`config.mk`:
```
export PLATFORM = ihp-sg13g2
export DESIGN_NAME = sram_addr_req_queue
export DESIGN_NICKNAME = d
export VERILOG_FILES = /design/src/rtl/sram_addr_req_queue.sv
export SDC_FILE = /design/constraint.sdc
export NUM_CORES = 1
export LEC_CHECK = 0
export BUFFER_PORTS_ARGS = -buffer_cell sg13g2_buf_1
export CAP_MARGIN = 25
export CORE_MARGIN = 17
export CORE_UTILIZATION = 35
export CTS_CLUSTER_DIAMETER = 120
export DETAILED_ROUTE_END_ITERATION = 16
export GPL_ROUTABILITY_DRIVEN = 0
export HOLD_SLACK_MARGIN = 0.03
export PLACE_DENSITY = 0.65
export REMOVE_ABC_BUFFERS = 1
export SLEW_MARGIN = 20
export SYNTH_ARGS = -nofsm -noshare
export SYNTH_HDL_FRONTEND = slang
export SYNTH_SLANG_ARGS = --single-unit
export TNS_END_PERCENT = 5
```
`constraint.sdc`:
```
create_clock -name clk -period 1.12 [get_ports clk]
set_input_delay 0.168 -clock clk [delete_from_list [all_inputs] [get_ports clk]]
set_output_delay 0.168 -clock clk [all_outputs]
set_load 0.02 [all_outputs]
```
`src/rtl/sram_addr_req_queue.sv`:
```
// Elastic read-address queue between the Driver and the SRAM controller, throttled by reads in flight.
// Optional stall statistics are enabled by defining SRAM_ADDR_REQ_QUEUE_STATS_EN.
module sram_addr_req_queue #(
  parameter int unsigned ADDR_WIDTH      = 12,
  parameter int unsigned DEPTH           = 4,
  parameter int unsigned MAX_OUTSTANDING = 4
) (
  input  logic                    clk,
  input  logic                    rst,
  input  logic                    s_addr_valid_i,
  output logic                    s_addr_ready_o,
  input  logic [ADDR_WIDTH-1:0]   s_addr_i,
  output logic                    m_addr_valid_o,
  input  logic                    m_addr_ready_i,
  output logic [ADDR_WIDTH-1:0]   m_addr_o,
  input  logic                    rsp_valid_i,
  input  logic                    rsp_ready_i,
  output logic [$clog2(DEPTH):0]  occupancy_o,
  output logic [7:0]              outstanding_o,
  output logic                    err_o
`ifdef SRAM_ADDR_REQ_QUEUE_STATS_EN
  ,
  output logic [31:0]             stall_full_cnt_o,
  output logic [31:0]             stall_throttle_cnt_o
`endif
);

  localparam int unsigned IDX_W = $clog2(DEPTH);
  localparam int unsigned PTR_W = IDX_W + 1;
  localparam logic [7:0]  MAX_OUT = 8'(MAX_OUTSTANDING);

  logic [ADDR_WIDTH-1:0] mem [DEPTH];
  logic [PTR_W-1:0]      wr_ptr;
  logic [PTR_W-1:0]      rd_ptr;
  logic                  empty;
  logic                  full;
  logic                  push;
  logic                  pop;
  logic                  rsp_hs;
  logic                  throttled;

  assign empty     = (wr_ptr == rd_ptr);
  assign full      = (wr_ptr[IDX_W-1:0] == rd_ptr[IDX_W-1:0]) &&
                     (wr_ptr[IDX_W] != rd_ptr[IDX_W]);
  assign throttled = (outstanding_o >= MAX_OUT);

  assign s_addr_ready_o = !full;
  assign m_addr_valid_o = !empty && !throttled;
  assign m_addr_o       = mem[rd_ptr[IDX_W-1:0]];
  assign occupancy_o    = wr_ptr - rd_ptr;

  assign push   = s_addr_valid_i && s_addr_ready_o;
  assign pop    = m_addr_valid_o && m_addr_ready_i;
  assign rsp_hs = rsp_valid_i && rsp_ready_i;

  // Storage is deliberately left out of reset; only the pointers define validity.
  always_ff @(posedge clk) begin
    if (push) begin
      mem[wr_ptr[IDX_W-1:0]] <= s_addr_i;
    end
  end

  always_ff @(posedge clk) begin
    if (rst) begin
      wr_ptr <= '0;
      rd_ptr <= '0;
    end else begin
      if (push) wr_ptr <= wr_ptr + PTR_W'(1);
      if (pop)  rd_ptr <= rd_ptr + PTR_W'(1);
    end
  end

  // Issue is blocked at MAX_OUTSTANDING, so the increment cannot wrap the counter.
  always_ff @(posedge clk) begin
    if (rst) begin
      outstanding_o <= '0;
      err_o         <= 1'b0;
    end else begin
      unique case ({pop, rsp_hs})
        2'b10: outstanding_o <= outstanding_o + 8'd1;
        2'b01: begin
          if (outstanding_o == '0) begin
            err_o <= 1'b1;
          end else begin
            outstanding_o <= outstanding_o - 8'd1;
          end
        end
        default: outstanding_o <= outstanding_o;
      endcase
    end
  end

`ifdef SRAM_ADDR_REQ_QUEUE_STATS_EN
  always_ff @(posedge clk) begin
    if (rst) begin
      stall_full_cnt_o     <= '0;
      stall_throttle_cnt_o <= '0;
    end else begin
      if (s_addr_valid_i && full && (stall_full_cnt_o != '1)) begin
        stall_full_cnt_o <= stall_full_cnt_o + 32'd1;
      end
      if (!empty && (outstanding_o == MAX_OUT) && (stall_throttle_cnt_o != '1)) begin
        stall_throttle_cnt_o <= stall_throttle_cnt_o + 32'd1;
      end
    end
  end
`endif

endmodule

```
; Word level (Yosys, flattened, before mapping)
; Memory sizes are Yosys's and may differ from the RTL's. A register that Yosys moved wholly into a read port is not among the register bits.
; Index checks and enable logic that the tools add are counted.
[op_classes]
addsub = 5
n_lt_le_gt_ge = 1
eq_ne = 6
muxes = 6
n_reduce_logical = 12
[ops]
columns = operator, count
row1 = 8-bit one-hot mux with 2 select lines, 1
row2 = 8-bit by 1-bit adder with 8-bit output (second input constant), 1
row3 = 8-bit by 3-bit >= comparator with 1-bit output (second input constant), 1
row4 = 8-bit logical NOT, 1
row5 = 8-bit 2-to-1 mux, 1
row6 = 8-bit by 1-bit subtractor with 8-bit output (second input constant), 1
row7 = 3-bit by 1-bit adder with 3-bit output (second input constant), 2
row8 = 1-bit logical AND, 5
row9 = 2-bit 2-to-1 mux, 2
row10 = 2-bit AND reduction, 2
row11 = 3-bit equality test, 1
row12 = 1-bit logical NOT, 3
row13 = 3-bit subtractor, 1
row14 = 2-bit by 1-bit equality test with 1-bit output (second input constant), 1
row15 = 2-bit equality test, 1
row16 = 2-bit equality test (second input constant), 1
row17 = 1-bit 2-to-1 mux, 2
row18 = 2-bit != test (second input constant), 1
row19 = 2-bit nonzero test, 1
row20 = 1-bit != test, 1
[totals]
reg_bits = 15
mem_bits_rw = 48
inputBits = 18
output_inout_bits = 26
word_cells = 35
mem_count = 1
[memory_table]
columns = memory, words, word_bits, rd, rd_clocked_by_memory_dff, write_ports, line_no
row1 = mem, 4, 12, 1, 1, 1, 32  ; logic [ADDR_WIDTH-1:0] mem [DEPTH];

; Longest topological paths before layout
; Gate-level depths: netlist of the first run.
[depth]
ltp_word = 7
mapped_depth = 8

; Worst setup path after synthesis of the first run
; OpenSTA, ideal clock, no wires.
[synth_timing]
path_kind = register to register
startpoint = reg wr_ptr[1]
endpoint = mem mem[1][10]
arrival_ns = 1.237
required_time_ns = 0.998
setup_slack_ns = -0.239
stages_incl_launch_ff = 9
period_less_slack_ns = 1.359
cell_sequence = dfrbpq_1 xnor2_1 nand3b_1 and2_2 nand2_2 or2_1 buf_8 buf_16 mux2_1
[synth_between]
elab_chain_cells = 6
[synth_lines]
columns = element, line_no
row1 = "start, declared", 33  ; logic [PTR_W-1:0] wr_ptr;
row2 = "start signal, assigned", 68  ; if (push) wr_ptr <= wr_ptr + PTR_W'(1);
row3 = 2-bit equality test, 43  ; assign full = (wr_ptr[IDX_W-1:0] == rd_ptr[IDX_W-1:0]) &&
row4 = 1-bit logical AND, 43
row5 = 1-bit logical NOT, 47  ; assign s_addr_ready_o = !full;
row6 = net s_addr_ready_o, 11  ; output logic s_addr_ready_o,
row7 = 1-bit logical AND, 52  ; assign push = s_addr_valid_i && s_addr_ready_o;
row8 = 1-bit 2-to-1 mux, 58  ; if (push) begin
row9 = 1-bit 2-to-1 mux (not written as such), 59  ; mem[wr_ptr[IDX_W-1:0]] <= s_addr_i;
row10 = "end, declared", 32
; The timed path passes the listed nets, and every way through them passes these cells.

; Worst setup path in the final report of the first run
[layout_timing]
startpoint = reg outstanding_o[4]
endpoint = reg outstanding_o[2]
[layout_between]
elab_chain_cells = 7
word_cells_on_any_way = 11
classes_between = 1 x order compare / 3 x eq/ne / 1 x mux / 6 x reduce/logical
[layout_lines]
columns = element, line_no
row1 = "start, declared", 19  ; output logic [7:0] outstanding_o,
row2 = "start signal, assigned", 80  ; 2'b10: outstanding_o <= outstanding_o + 8'd1;
row3 = "start signal, assigned", 85  ; outstanding_o <= outstanding_o - 8'd1;
row4 = "start signal, assigned", 88  ; default: outstanding_o <= outstanding_o;
row5 = 8-bit by 3-bit >= comparator with 1-bit output, 45  ; assign throttled = (outstanding_o >= MAX_OUT);
row6 = 1-bit logical NOT, 48  ; assign m_addr_valid_o = !empty && !throttled;
row7 = 1-bit logical AND, 48
row8 = 1-bit logical AND, 53  ; assign pop = m_addr_valid_o && m_addr_ready_i;
row9 = 2-bit by 1-bit equality test with 1-bit output / 2-bit equality test (equally long branches), 79  ; unique case ({pop, rsp_hs})
row10 = 2-bit != test (no source line) / 2-bit nonzero test (equally long branches), --
row11 = 2-bit AND reduction (no source line), --
; Parallel ways exist; a longest one is shown, timed or not.
; A chain may end at the register's enable or synchronous reset.

==> results.md, run 1 <==
- Status: finished, violations left
- Failing checks: fanout limit, setup timing
- Arrival time worst endpoint: between 1 and 1.5 ns
- Final ANT Viol Nets: 0
- Register area share after synthesis: 56.1%
- Power Density: 1120 nW/um^2
- Vias in the first global route: around 2500
- Hold Path Class: in2reg
- WHS Endpoint: mem[1][4]
- Final Skew: 0.00352 ns
- Clock period minus worst slack: 1.26 ns
- Yosys warns: 1
- WL per Instance: 24.1 um
- Initial Utilization: 35.9%
- Num CTS Buffers: 17
- Mapped Cells: 231
- Mapped cell area: 5670 sq um
- Cell mode on critical path: buf_2
- R2r setup slk: -0.14 ns
- Residual DRC: 0
- Average cell area after synthesis: 24.6 sq um
- Htree depth: 4
- Total of max-cap violations: 0
- Commonest non-fill, non-tap cell in the layout: tiehi
- Wire length of the first global-routing pass: around 16000 um
- Crit path required time: 1.33 ns
- Dominant cells by area after synthesis: dfrbpq_1 56%, mux2_1 16%, mux4_1 8.1%, xnor2_1 1.8%, nor2_1 1.7%
- CP delay by family, top: buffers and inverters
- Hold Slack: 0.0715 ns
- Worst R2R End: outstanding_o[2]
- Site Rows: 33
- Root Buffer: buf_4
- Max_slew headroom: about 90%
- Share of layout cells above drive strength 1: between 20 and 25%
- Grt total ovfl: 0
- Most frequent cells in the layout: 65 x tiehi, 62 x buf_1, 56 x dfrbpq_1
- Die Ht: 161 um
- Final #Nets: 425
- Pre-CTS setup slack: -0.139 ns
- Tcrit/Tclk final: 113%
- IO Pins: 44
- Post-synth top area cell: dfrbpq_1
- Slowest-stage cell, CP: dfrbpq_2
- Synthesis-to-layout area growth: 33.5%
- Iter 0 DRT Violations: between 100 and 150
- Final Hold Fails: 0
- Initial antenna violation count: 0
- Max incr delay on CP: about 0.19 ns
- Routed WL: slightly above 10000 um
- CP max FO: 2
- Critical R2R Launch: outstanding_o[4]
- Vias/cell: approximately 5.3
- Well Taps: 0
- Worst setup EP type: flip-flop
- Type of origin of the critical path: flip-flop
- Register area: approximately 3200 sq um
- Clock Latency Late Sink: 0.33 ns
- Share of Yosys cell area claimed by the top area cell type: 56.1%
- Bufs on Longest Clock Path: 2
- Hold_buf cts: 0
- DP HPWL: between 7000 and 8000 um
- Critical path class: reg2reg
- DIE WIDTH: ~160 um
- Max Slew Vio Count: 0
- CTS tree: built
- Drt first pass iters: 4
- GRT Total Usage: 5.54%
- Ys flop type: dfrbpq_1
- Port bufs: 43
- Largest net degree at the start of global routing: 17
- Max-fanout violation count: 1
- Setup ws final: -0.142 ns
- Static leakage: around 0.57 uW
- FF+latch count, synth: 65
- R2R cell count: 10
- RSZ-0062 raised after global routing: true
- Area of the multi-input gates: between 2000 and 2500 sq um
- Buffers & Inverters on Critical Path: 5
- Total power: 8460 uW
- Filler cell count: about 900
- Worst-margin pin slew: 0.205 ns
- Core Region: about 16000 sq um
- Ant diodes: 0
- Die area: approximately 26000 sq um
- Fmax: a little under 0.8 GHz
- CP cell instances: nor4_2 > nand2_2 > buf_2 > buf_2 > buf_2 > buf_1 > buf_2 > a22oi_1 > xor2_1 > nor2_1
- Hold depth: 2
- Fin util: 47.9%
- Clock-pin slew on the worst setup and hold paths: roughly 0.03 ns
- Final setup fails: 67
- Synth cell types: 37
- Clock tree sinks: 65
- Vias: 2222
- VDD IR max: around 12 mV
- Worst hold start: s_addr_i[4]
## Yosys cell counts, types with 2 or more instances
master    count
a21oi_1       8
or3_2         3
buf_4         4
o21ai_1       7
nand2b_1      3
and2_1        4
nand3_1       4
buf_8         2
mux2_1       50
nor3_1        5
mux4_1       12
xnor2_1       7
nor4_1        3
inv_1         2
nor2b_1       3
buf_2         2
nand3b_1      2
dfrbpq_1     65
buf_1         5
xor2_1        6
nor2_1       13
nand2_1       6
## routing by layer
| metal | global-route usage, % | vias up | wire (um) |
|---|---|---|---|
| Metal5 | 0 | - | 0 |
| Metal2 | 13.3 | 1003 | 5410 |
| Metal1 | - | 1202 | - |
| Metal4 | 0 | 0 | 78 |
| Metal3 | 9.25 | 17 | 4620 |
## worst max-delay path by stage
stage / from / end / slack, ns / cells past startpoint
2_1_floorplan: rd_ptr[2] / mem[0][0] / -0.45 / 5
3_3_place_gp: rd_ptr[2] / mem[3][3] / -0.13 / 6
3_5_place_dp: rd_ptr[0] / mem[1][2] / -0.14 / 7
4_1_cts: outstanding_o[3] / outstanding_o[6] / -0.11 / 7
5_1_grt: outstanding_o[4] / outstanding_o[6] / -0.22 / 8
6_report: outstanding_o[4] / outstanding_o[2] / -0.14 / 10
## where the power goes
part	internal, uW	switching [uW]
Clock	1110	688
Combinational	1370	1010
Sequential	4020	254
Total	6510	1950
## state kept, by name, summed over array words and instances (netlist names), named ones only
name           flops
rd_ptr             3
outstanding_o      8
wr_ptr             3
err_o              1
mem               48
## repair_timing
item,CTS,global route
gates resized for setup,39,22
pin swaps,15,12
setup endpoints to repair,76,82
setup buffers,12,2
## cell families (layout without fill, tap and decap cells)
logic type	count (synthesis)	after routing	synth area share [%]
buffers and inverters	16	141	3.81
other	1	65	0.128
AND/OR/NAND/NOR	56	56	9.47
flip-flops	65	65	56.1
XOR/XNOR	13	13	3.33
AO/OA/AOI/OAI	18	18	3.07
multiplexers	62	62	24.1
## area by class of cell
class / count / area share [%]
sequential: 65 / 42.3
multi-input combinational: 149 / 30.7
timing repair buffer: 107 / 14.4
tie: 65 / 6.23
clock buffer: 17 / 5.18
clock inverter: 15 / 1.08
inverter: 2 / 0.144
## metrics by stage
stage	TNS (ns)	instance area [sq um]	std cells
floorplan	-20.01	5930	281
global placement	-4.87	6700	374
detailed placement	-5.26	6700	374
CTS	-4.74	7410	418
global route	-10.94	7570	420
finish	-4.20	7570	420
No activity file was read; power rests on OpenSTA's default activity.
==> inputs of run 2 (changes only) <==
- CORE_ASPECT_RATIO: default -> 0.75
==> results.md, run 2 (synthesis results as in run 1) <==
- Status: finished, violations left
- Ant diodes: 0 (unchanged)
- Final setup fails: 58 (-13%)
- Worst hold start: s_addr_i[10]
- VDD IR max: 12.9 mV (+4.8%)
- Vias/cell: 5.34 (+0.93%)
- Power Density: 1240 nW/um^2 (+11%)
- DIE WIDTH: 181 um (+12%)
- Vias: 2184 (-1.7%)
- Worst-margin pin slew: 0.188 ns (-0.0175 ns)
- RSZ-0062 raised after global routing: true
- Fmax: 0.805 GHz (+1.5%)
- Clock-pin slew on the worst setup and hold paths: 0.03 ns (about the same)
- Metal4 Track Usage GR: 0.0515% (+0.051 points)
- WL per Instance: 24.6 um (+2.5%)
- Arrival time worst endpoint: 1.42 ns (-0.05 ns)
- Max-fanout violation count: 1 (unchanged)
- Initial Utilization: 36.6% (+0.72 points)
- Final #Nets: 414 (-2.6%)
- Total power: 9610 uW (+14%)
- CP max FO: 8 (+6)
- Htree depth: 4 (unchanged)
- Final Hold Fails: 0 (unchanged)
- Max_slew headroom: 92.5% (+0.70 points)
- Initial antenna violation count: 0 (unchanged)
- Metal2 Use GR: 13.6% (+0.24 points)
- GRT Metal3 Usage: 8.89% (-0.36 points)
- Num CTS Buffers: 17 (unchanged)
- Largest net degree at the start of global routing: 17 (unchanged)
- Well Taps: 0 (unchanged)
- Core Region: 15500 sq um (-2.0%)
- Crit path required time: 1.30 ns (-0.03 ns)
- Bufs on Longest Clock Path: 2 (unchanged)
- DP HPWL: 7450 um (+0.28%)
- Wire length of the first global-routing pass: 16100 um (+0.72%)
- Routed WL: 10100 um (-0.20%)
- Hold Path Class: in2reg
- WHS Endpoint: mem[3][10]
- R2r setup slk: -0.12 ns (+0.02 ns)
- Die Ht: 144 um (-11%)
- Critical path class: reg2reg
- Die area: 26100 sq um (+0.34%)
- Grt total ovfl: 0 (unchanged)
- Hold depth: 2 (unchanged)
- Synthesis-to-layout area growth: 37.0%
- Static leakage: 0.541 uW (-4.6%)
- Commonest non-fill, non-tap cell in the layout: tiehi
- Port bufs: 43 (unchanged)
- Total of max-cap violations: 0 (unchanged)
- CTS tree: built
- Setup ws final: -0.123 ns (+0.0191 ns)
- Critical R2R Launch: wr_ptr[0]
- GR peak layer: Metal2
- IO Pins: 44 (unchanged)
- Type of origin of the critical path: flip-flop
- Root Buffer: buf_8
- Clock period minus worst slack: 1.24 ns (-0.0191 ns)
- Worst setup EP type: flip-flop
- Clock Latency Late Sink: 0.29 ns (-0.04 ns)
- Tcrit/Tclk final: 111% (-1.7 points)
- Residual DRC: 0 (unchanged)
- Vias in the first global route: 2427 (-1.7%)
- Hold_buf cts: 0 (unchanged)
- Iter 0 DRT Violations: 117 (+5.4%)
- Pre-CTS setup slack: -0.130 ns (+0.00911 ns)
- Clock tree sinks: 65 (unchanged)
- Site Rows: 28 (-15%)
- Worst R2R End: outstanding_o[4]
- Failing checks: fanout limit, setup timing
- Most frequent cells in the layout: 65 x tiehi, 56 x dfrbpq_1, 53 x buf_1
- Share of layout cells above drive strength 1: 21.5% (-0.15 points)
- R2R cell count: 8 (-2)
- Largest register FFs: 48 (unchanged)
- GRT Total Usage: 5.49% (-0.046 points)
- Final Skew: 0.00962 ns (+0.00610 ns)
- Filler cell count: 862 (-3.6%)
- Max Slew Vio Count: 0 (unchanged)
- Final ANT Viol Nets: 0 (unchanged)
- Drt first pass iters: 4 (unchanged)
- Area of the multi-input gates: 2320 sq um (-0.23%)
- Register area: 3200 sq um (unchanged)
## run 2: cell types whose count changed in the layout (fill, tap and decap cells not counted)
cell      previous run  this run
buf_1               62        53
buf_16               1        16
nand2b_2             0         1
nor3_1               2         4
or2_2                1         0
buf_4                5         3
nand2b_1             3         2
nor3_2               3         1
a21oi_2              2         3
buf_8               28        11
or2_1                0         1
buf_2               28        30
a21oi_1              6         5
## run 2: how the worst max path moves through the flow
stage / startpoint / end / slack (ns)
after floorplan: rd_ptr[2] / mem[0][0] / -0.45
after global placement: rd_ptr[2] / mem[0][4] / -0.13
after detailed placement: rd_ptr[2] / mem[0][10] / -0.13
after CTS: wr_ptr[1] / mem[1][8] / -0.09
after global routing: outstanding_o[4] / flip-flop / -0.24
final: wr_ptr[0] / outstanding_o[4] / -0.12
## run 2: layer usage
metal / vias up / wire length (um)
Metal5: - / 0
Metal2: 981 / 5490
Metal1: 1174 / -
Metal3: 29 / 4420
Metal4: 0 / 171
## run 2: power breakdown
group	total, uW	internal [uW]	switching, uW
combinational	2280	1280	1000
sequential	4270	4020	253
clock	3050	2170	878
total	9610	7470	2130
## run 2: stage by stage
step	area, sq um	TNS [ns]	instances	hold slack (ns)	util (%)
after floorplan	5930	-20.01	281	0.221	-
after CTS	7730	-2.87	409	0.0964	49.9
after global placement	6670	-2.51	370	0.278	43.1
after detailed placement	6670	-3.36	370	0.287	43.1
final	7770	-2.46	409	0.109	50.1
after global routing	7770	-9.25	409	0.0757	50.1
## run 2: area by class of cell
type	instances	area share [%]
multi-input cells	149	29.8
clock buffers	17	9.65
clock inverters	15	1.05
repair buffers	96	12.1
inverters	2	0.140
tie cells	65	6.07
flip-flops and latches	65	41.2
## run 2: worst max-delay path, stage by stage, from the launching register on
cell and delay [ns]:
dfrbpq_2 0.20, xnor2_1 0.12, buf_2 0.12, nand3_1 0.09
a21oi_1 0.12, a221oi_1 0.08, buf_4 0.12, or3_2 0.17
a21o_1 0.11
## run 2: timing repair
action                                  in CTS  in global routing
setup buffers                                7                  1
resized for setup                           42                 15
pin swaps                                   13                  9
endpoints found under the setup margin      76                 82
==> inputs of run 3 (changes only) <==
- CTS_CLUSTER_DIAMETER: 120 -> default
- PLACE_DENSITY: 0.65 -> 0.63
- clock period: 1.12 -> 1.5 ns (I/O delays scaled with it)
==> results.md, run 3 (synthesis results as in run 1) <==
- Status: finished, violations left
- Failing checks: fanout limit
- Root Buffer: buf_8
- Vias: 2022 (-7.4%)
- Final setup fails: 0 (-100%)
- Metal3 wire length: 4070 um (-7.8%)
- Type of origin of the critical path: flip-flop
- DP HPWL: 6880 um (-7.6%)
- Arrival time worst endpoint: 1.53 ns (+0.11 ns)
- Bufs on Longest Clock Path: 2 (unchanged)
- Site Rows: 28 (unchanged)
- Vias/cell: 5.29 (-0.87%)
- Iter 0 DRT Violations: 77 (-34%)
- Psw: 1490 uW (-30%)
- Filler cell count: 871 (+1.0%)
- Wire length of the first global-routing pass: 15000 um (-7.1%)
- Max_slew headroom: 88.7% (-3.8 points)
- Synthesis-to-layout area growth: 28.4%
- Final ANT Viol Nets: 0 (unchanged)
- Clk pwr share: 33.3% (+1.5 points)
- Residual DRC: 0 (unchanged)
- Die Ht: 144 um (unchanged)
- IO Pins: 44 (unchanged)
- Max-fanout violation count: 1 (unchanged)
- Ant diodes: 0 (unchanged)
- RSZ-0062 raised after global routing: false
- Total of max-cap violations: 0 (unchanged)
- Final Hold Fails: 0 (unchanged)
- GRT Total Usage: 5.17% (-0.32 points)
- Seq pwr share: 46.8% (+2.3 points)
- Clock-pin slew on the worst setup and hold paths: 0.03 ns (about the same)
- Metal4 WL: 37 um (-78%)
- Power Density: 939 nW/um^2 (-24%)
- Largest register FFs: 48 (unchanged)
- Clock Latency Late Sink: 0.29 ns (about the same)
- Critical path class: reg2reg
- DIE WIDTH: 181 um (unchanged)
- Die area: 26100 sq um (unchanged)
- Well Taps: 0 (unchanged)
- VDD IR max: 12.8 mV (-0.91%)
- Largest net degree at the start of global routing: 17 (unchanged)
- Setup ws final: 0.137 ns (+0.260 ns)
- Worst-margin pin slew: 0.283 ns (+0.0948 ns)
- Switching share of power: 21.8% (-0.38 points)
- Initial Utilization: 36.6% (unchanged)
- Tcrit/Tclk final: 90.9% (-20 points)
- CP cell instances: xnor2_1 > nand3b_1 > and2_2 > nand3_1 > buf_1 > mux2_1
- Area of the multi-input gates: 2260 sq um (-2.3%)
- Num CTS Buffers: 17 (unchanged)
- Static leakage: 0.566 uW (+4.6%)
- Htree depth: 4 (unchanged)
- Pre-CTS setup slack: 0.0389 ns (+0.169 ns)
- Final Skew: 0.00616 ns (-0.00346 ns)
- Final #Nets: 387 (-6.5%)
- Fmax: 0.734 GHz (-8.8%)
- CP max FO: 5 (-3)
- R2r setup slk: 0.14 ns (+0.26 ns)
- Logic pwr share: 20.0% (-3.8 points)
- Slowest-stage cell, CP: dfrbpq_1
- Setup TNS: 0 ns (+2.46 ns)
- Clock tree sinks: 65 (unchanged)
- Grt total ovfl: 0 (unchanged)
- Register area: 3180 sq um (-0.51%)
- WL per Instance: 24.4 um (-1.1%)
- Hold Slack: 0.163 ns (+0.0534 ns)
- Max Slew Vio Count: 0 (unchanged)
- Hold Path Class: in2reg
- Core Region: 15500 sq um (unchanged)
- Vias in the first global route: 2268 (-6.6%)
- Most frequent cells in the layout: 65 x dfrbpq_1, 65 x tiehi, 62 x buf_1
- Share of layout cells above drive strength 1: 8.64% (-13 points)
- Metal2 wire length: 5200 um (-5.2%)
- Port bufs: 43 (unchanged)
- Clock period minus worst slack: 1.36 ns (+0.120 ns)
- Max incr delay on CP: 0.24 ns (+0.04 ns)
- Crit path required time: 1.67 ns (+0.37 ns)
- Int Pwr: 5340 uW (-29%)
- Drt first pass iters: 4 (unchanged)
- Worst setup EP type: flip-flop
- Initial antenna violation count: 0 (unchanged)
- Routed WL: 9310 um (-7.6%)
- CTS tree: built
## run 3: changes by cell type in the layout (fill, tap and decap cells not counted), sizes merged
| cell | previous run | this run |
|---|---|---|
| buf | 113 | 86 |
## run 3: final cells by class
| type | count | area share (%) |
|---|---|---|
| clock buffers | 17 | 10.3 |
| clock inverters | 15 | 1.12 |
| inverters | 2 | 0.150 |
| multi-input cells | 149 | 31.1 |
| flip-flops and latches | 65 | 43.7 |
| tie cells | 65 | 6.48 |
| repair buffers | 69 | 7.13 |
## run 3: path summary, 6_finish.rpt
| path | startpoint | endpoint | depth (start not counted) |
|---|---|---|---|
| max | rd_ptr[0] | mem[3][10] | 6 |
| min reg2reg | err_o | err_o | 2 |
| min | rst | err_o | 2 |
| max reg2reg | rd_ptr[0] | mem[3][10] | 6 |
## run 3: through the flow
step / power [uW] / utilization (%) / instances / instance area, sq um
6_report: 6830 / 47.0 / 382 / 7280
3_5_place_dp: 4590 / 41.4 / 346 / 6410
5_1_grt: 7140 / 47.0 / 382 / 7280
2_1_floorplan: 4180 / - / 281 / 5930
4_1_cts: 6900 / 47.0 / 382 / 7280
3_3_place_gp: 4570 / 41.4 / 346 / 6410
## run 3: critical path: cells and delay by family, from the launching register on
kind	cells	cell delay, ns
and+or+nand+nor	3	0.40
DFF	1	0.24
muxes	1	0.22
buffers and inverters	1	0.20
xor gates and xnor gates	1	0.17
## run 3: power groups by stage
stage	clock (uW)	combinational [uW]	sequential [uW]
2_1_floorplan	0	948	3230
3_3_place_gp	0	1360	3210
3_5_place_dp	0	1370	3220
4_1_cts	2310	1380	3210
5_1_grt	2400	1490	3250
6_report	2270	1360	3200
## run 3: metal layers
layer	global-route usage (%)	part of all wire, %
Metal2	13.1	56
Metal3	8.14	44
Metal4	0	0.40
Metal5	0	0
## run 3: repair_timing
| item | in CTS | in global routing |
|---|---|---|
| hold buffers | 0 | 0 |
| setup buffers | 4 | 0 |
| endpoints found under the setup margin | 2 | 4 |
| resized for setup | 0 | 1 |
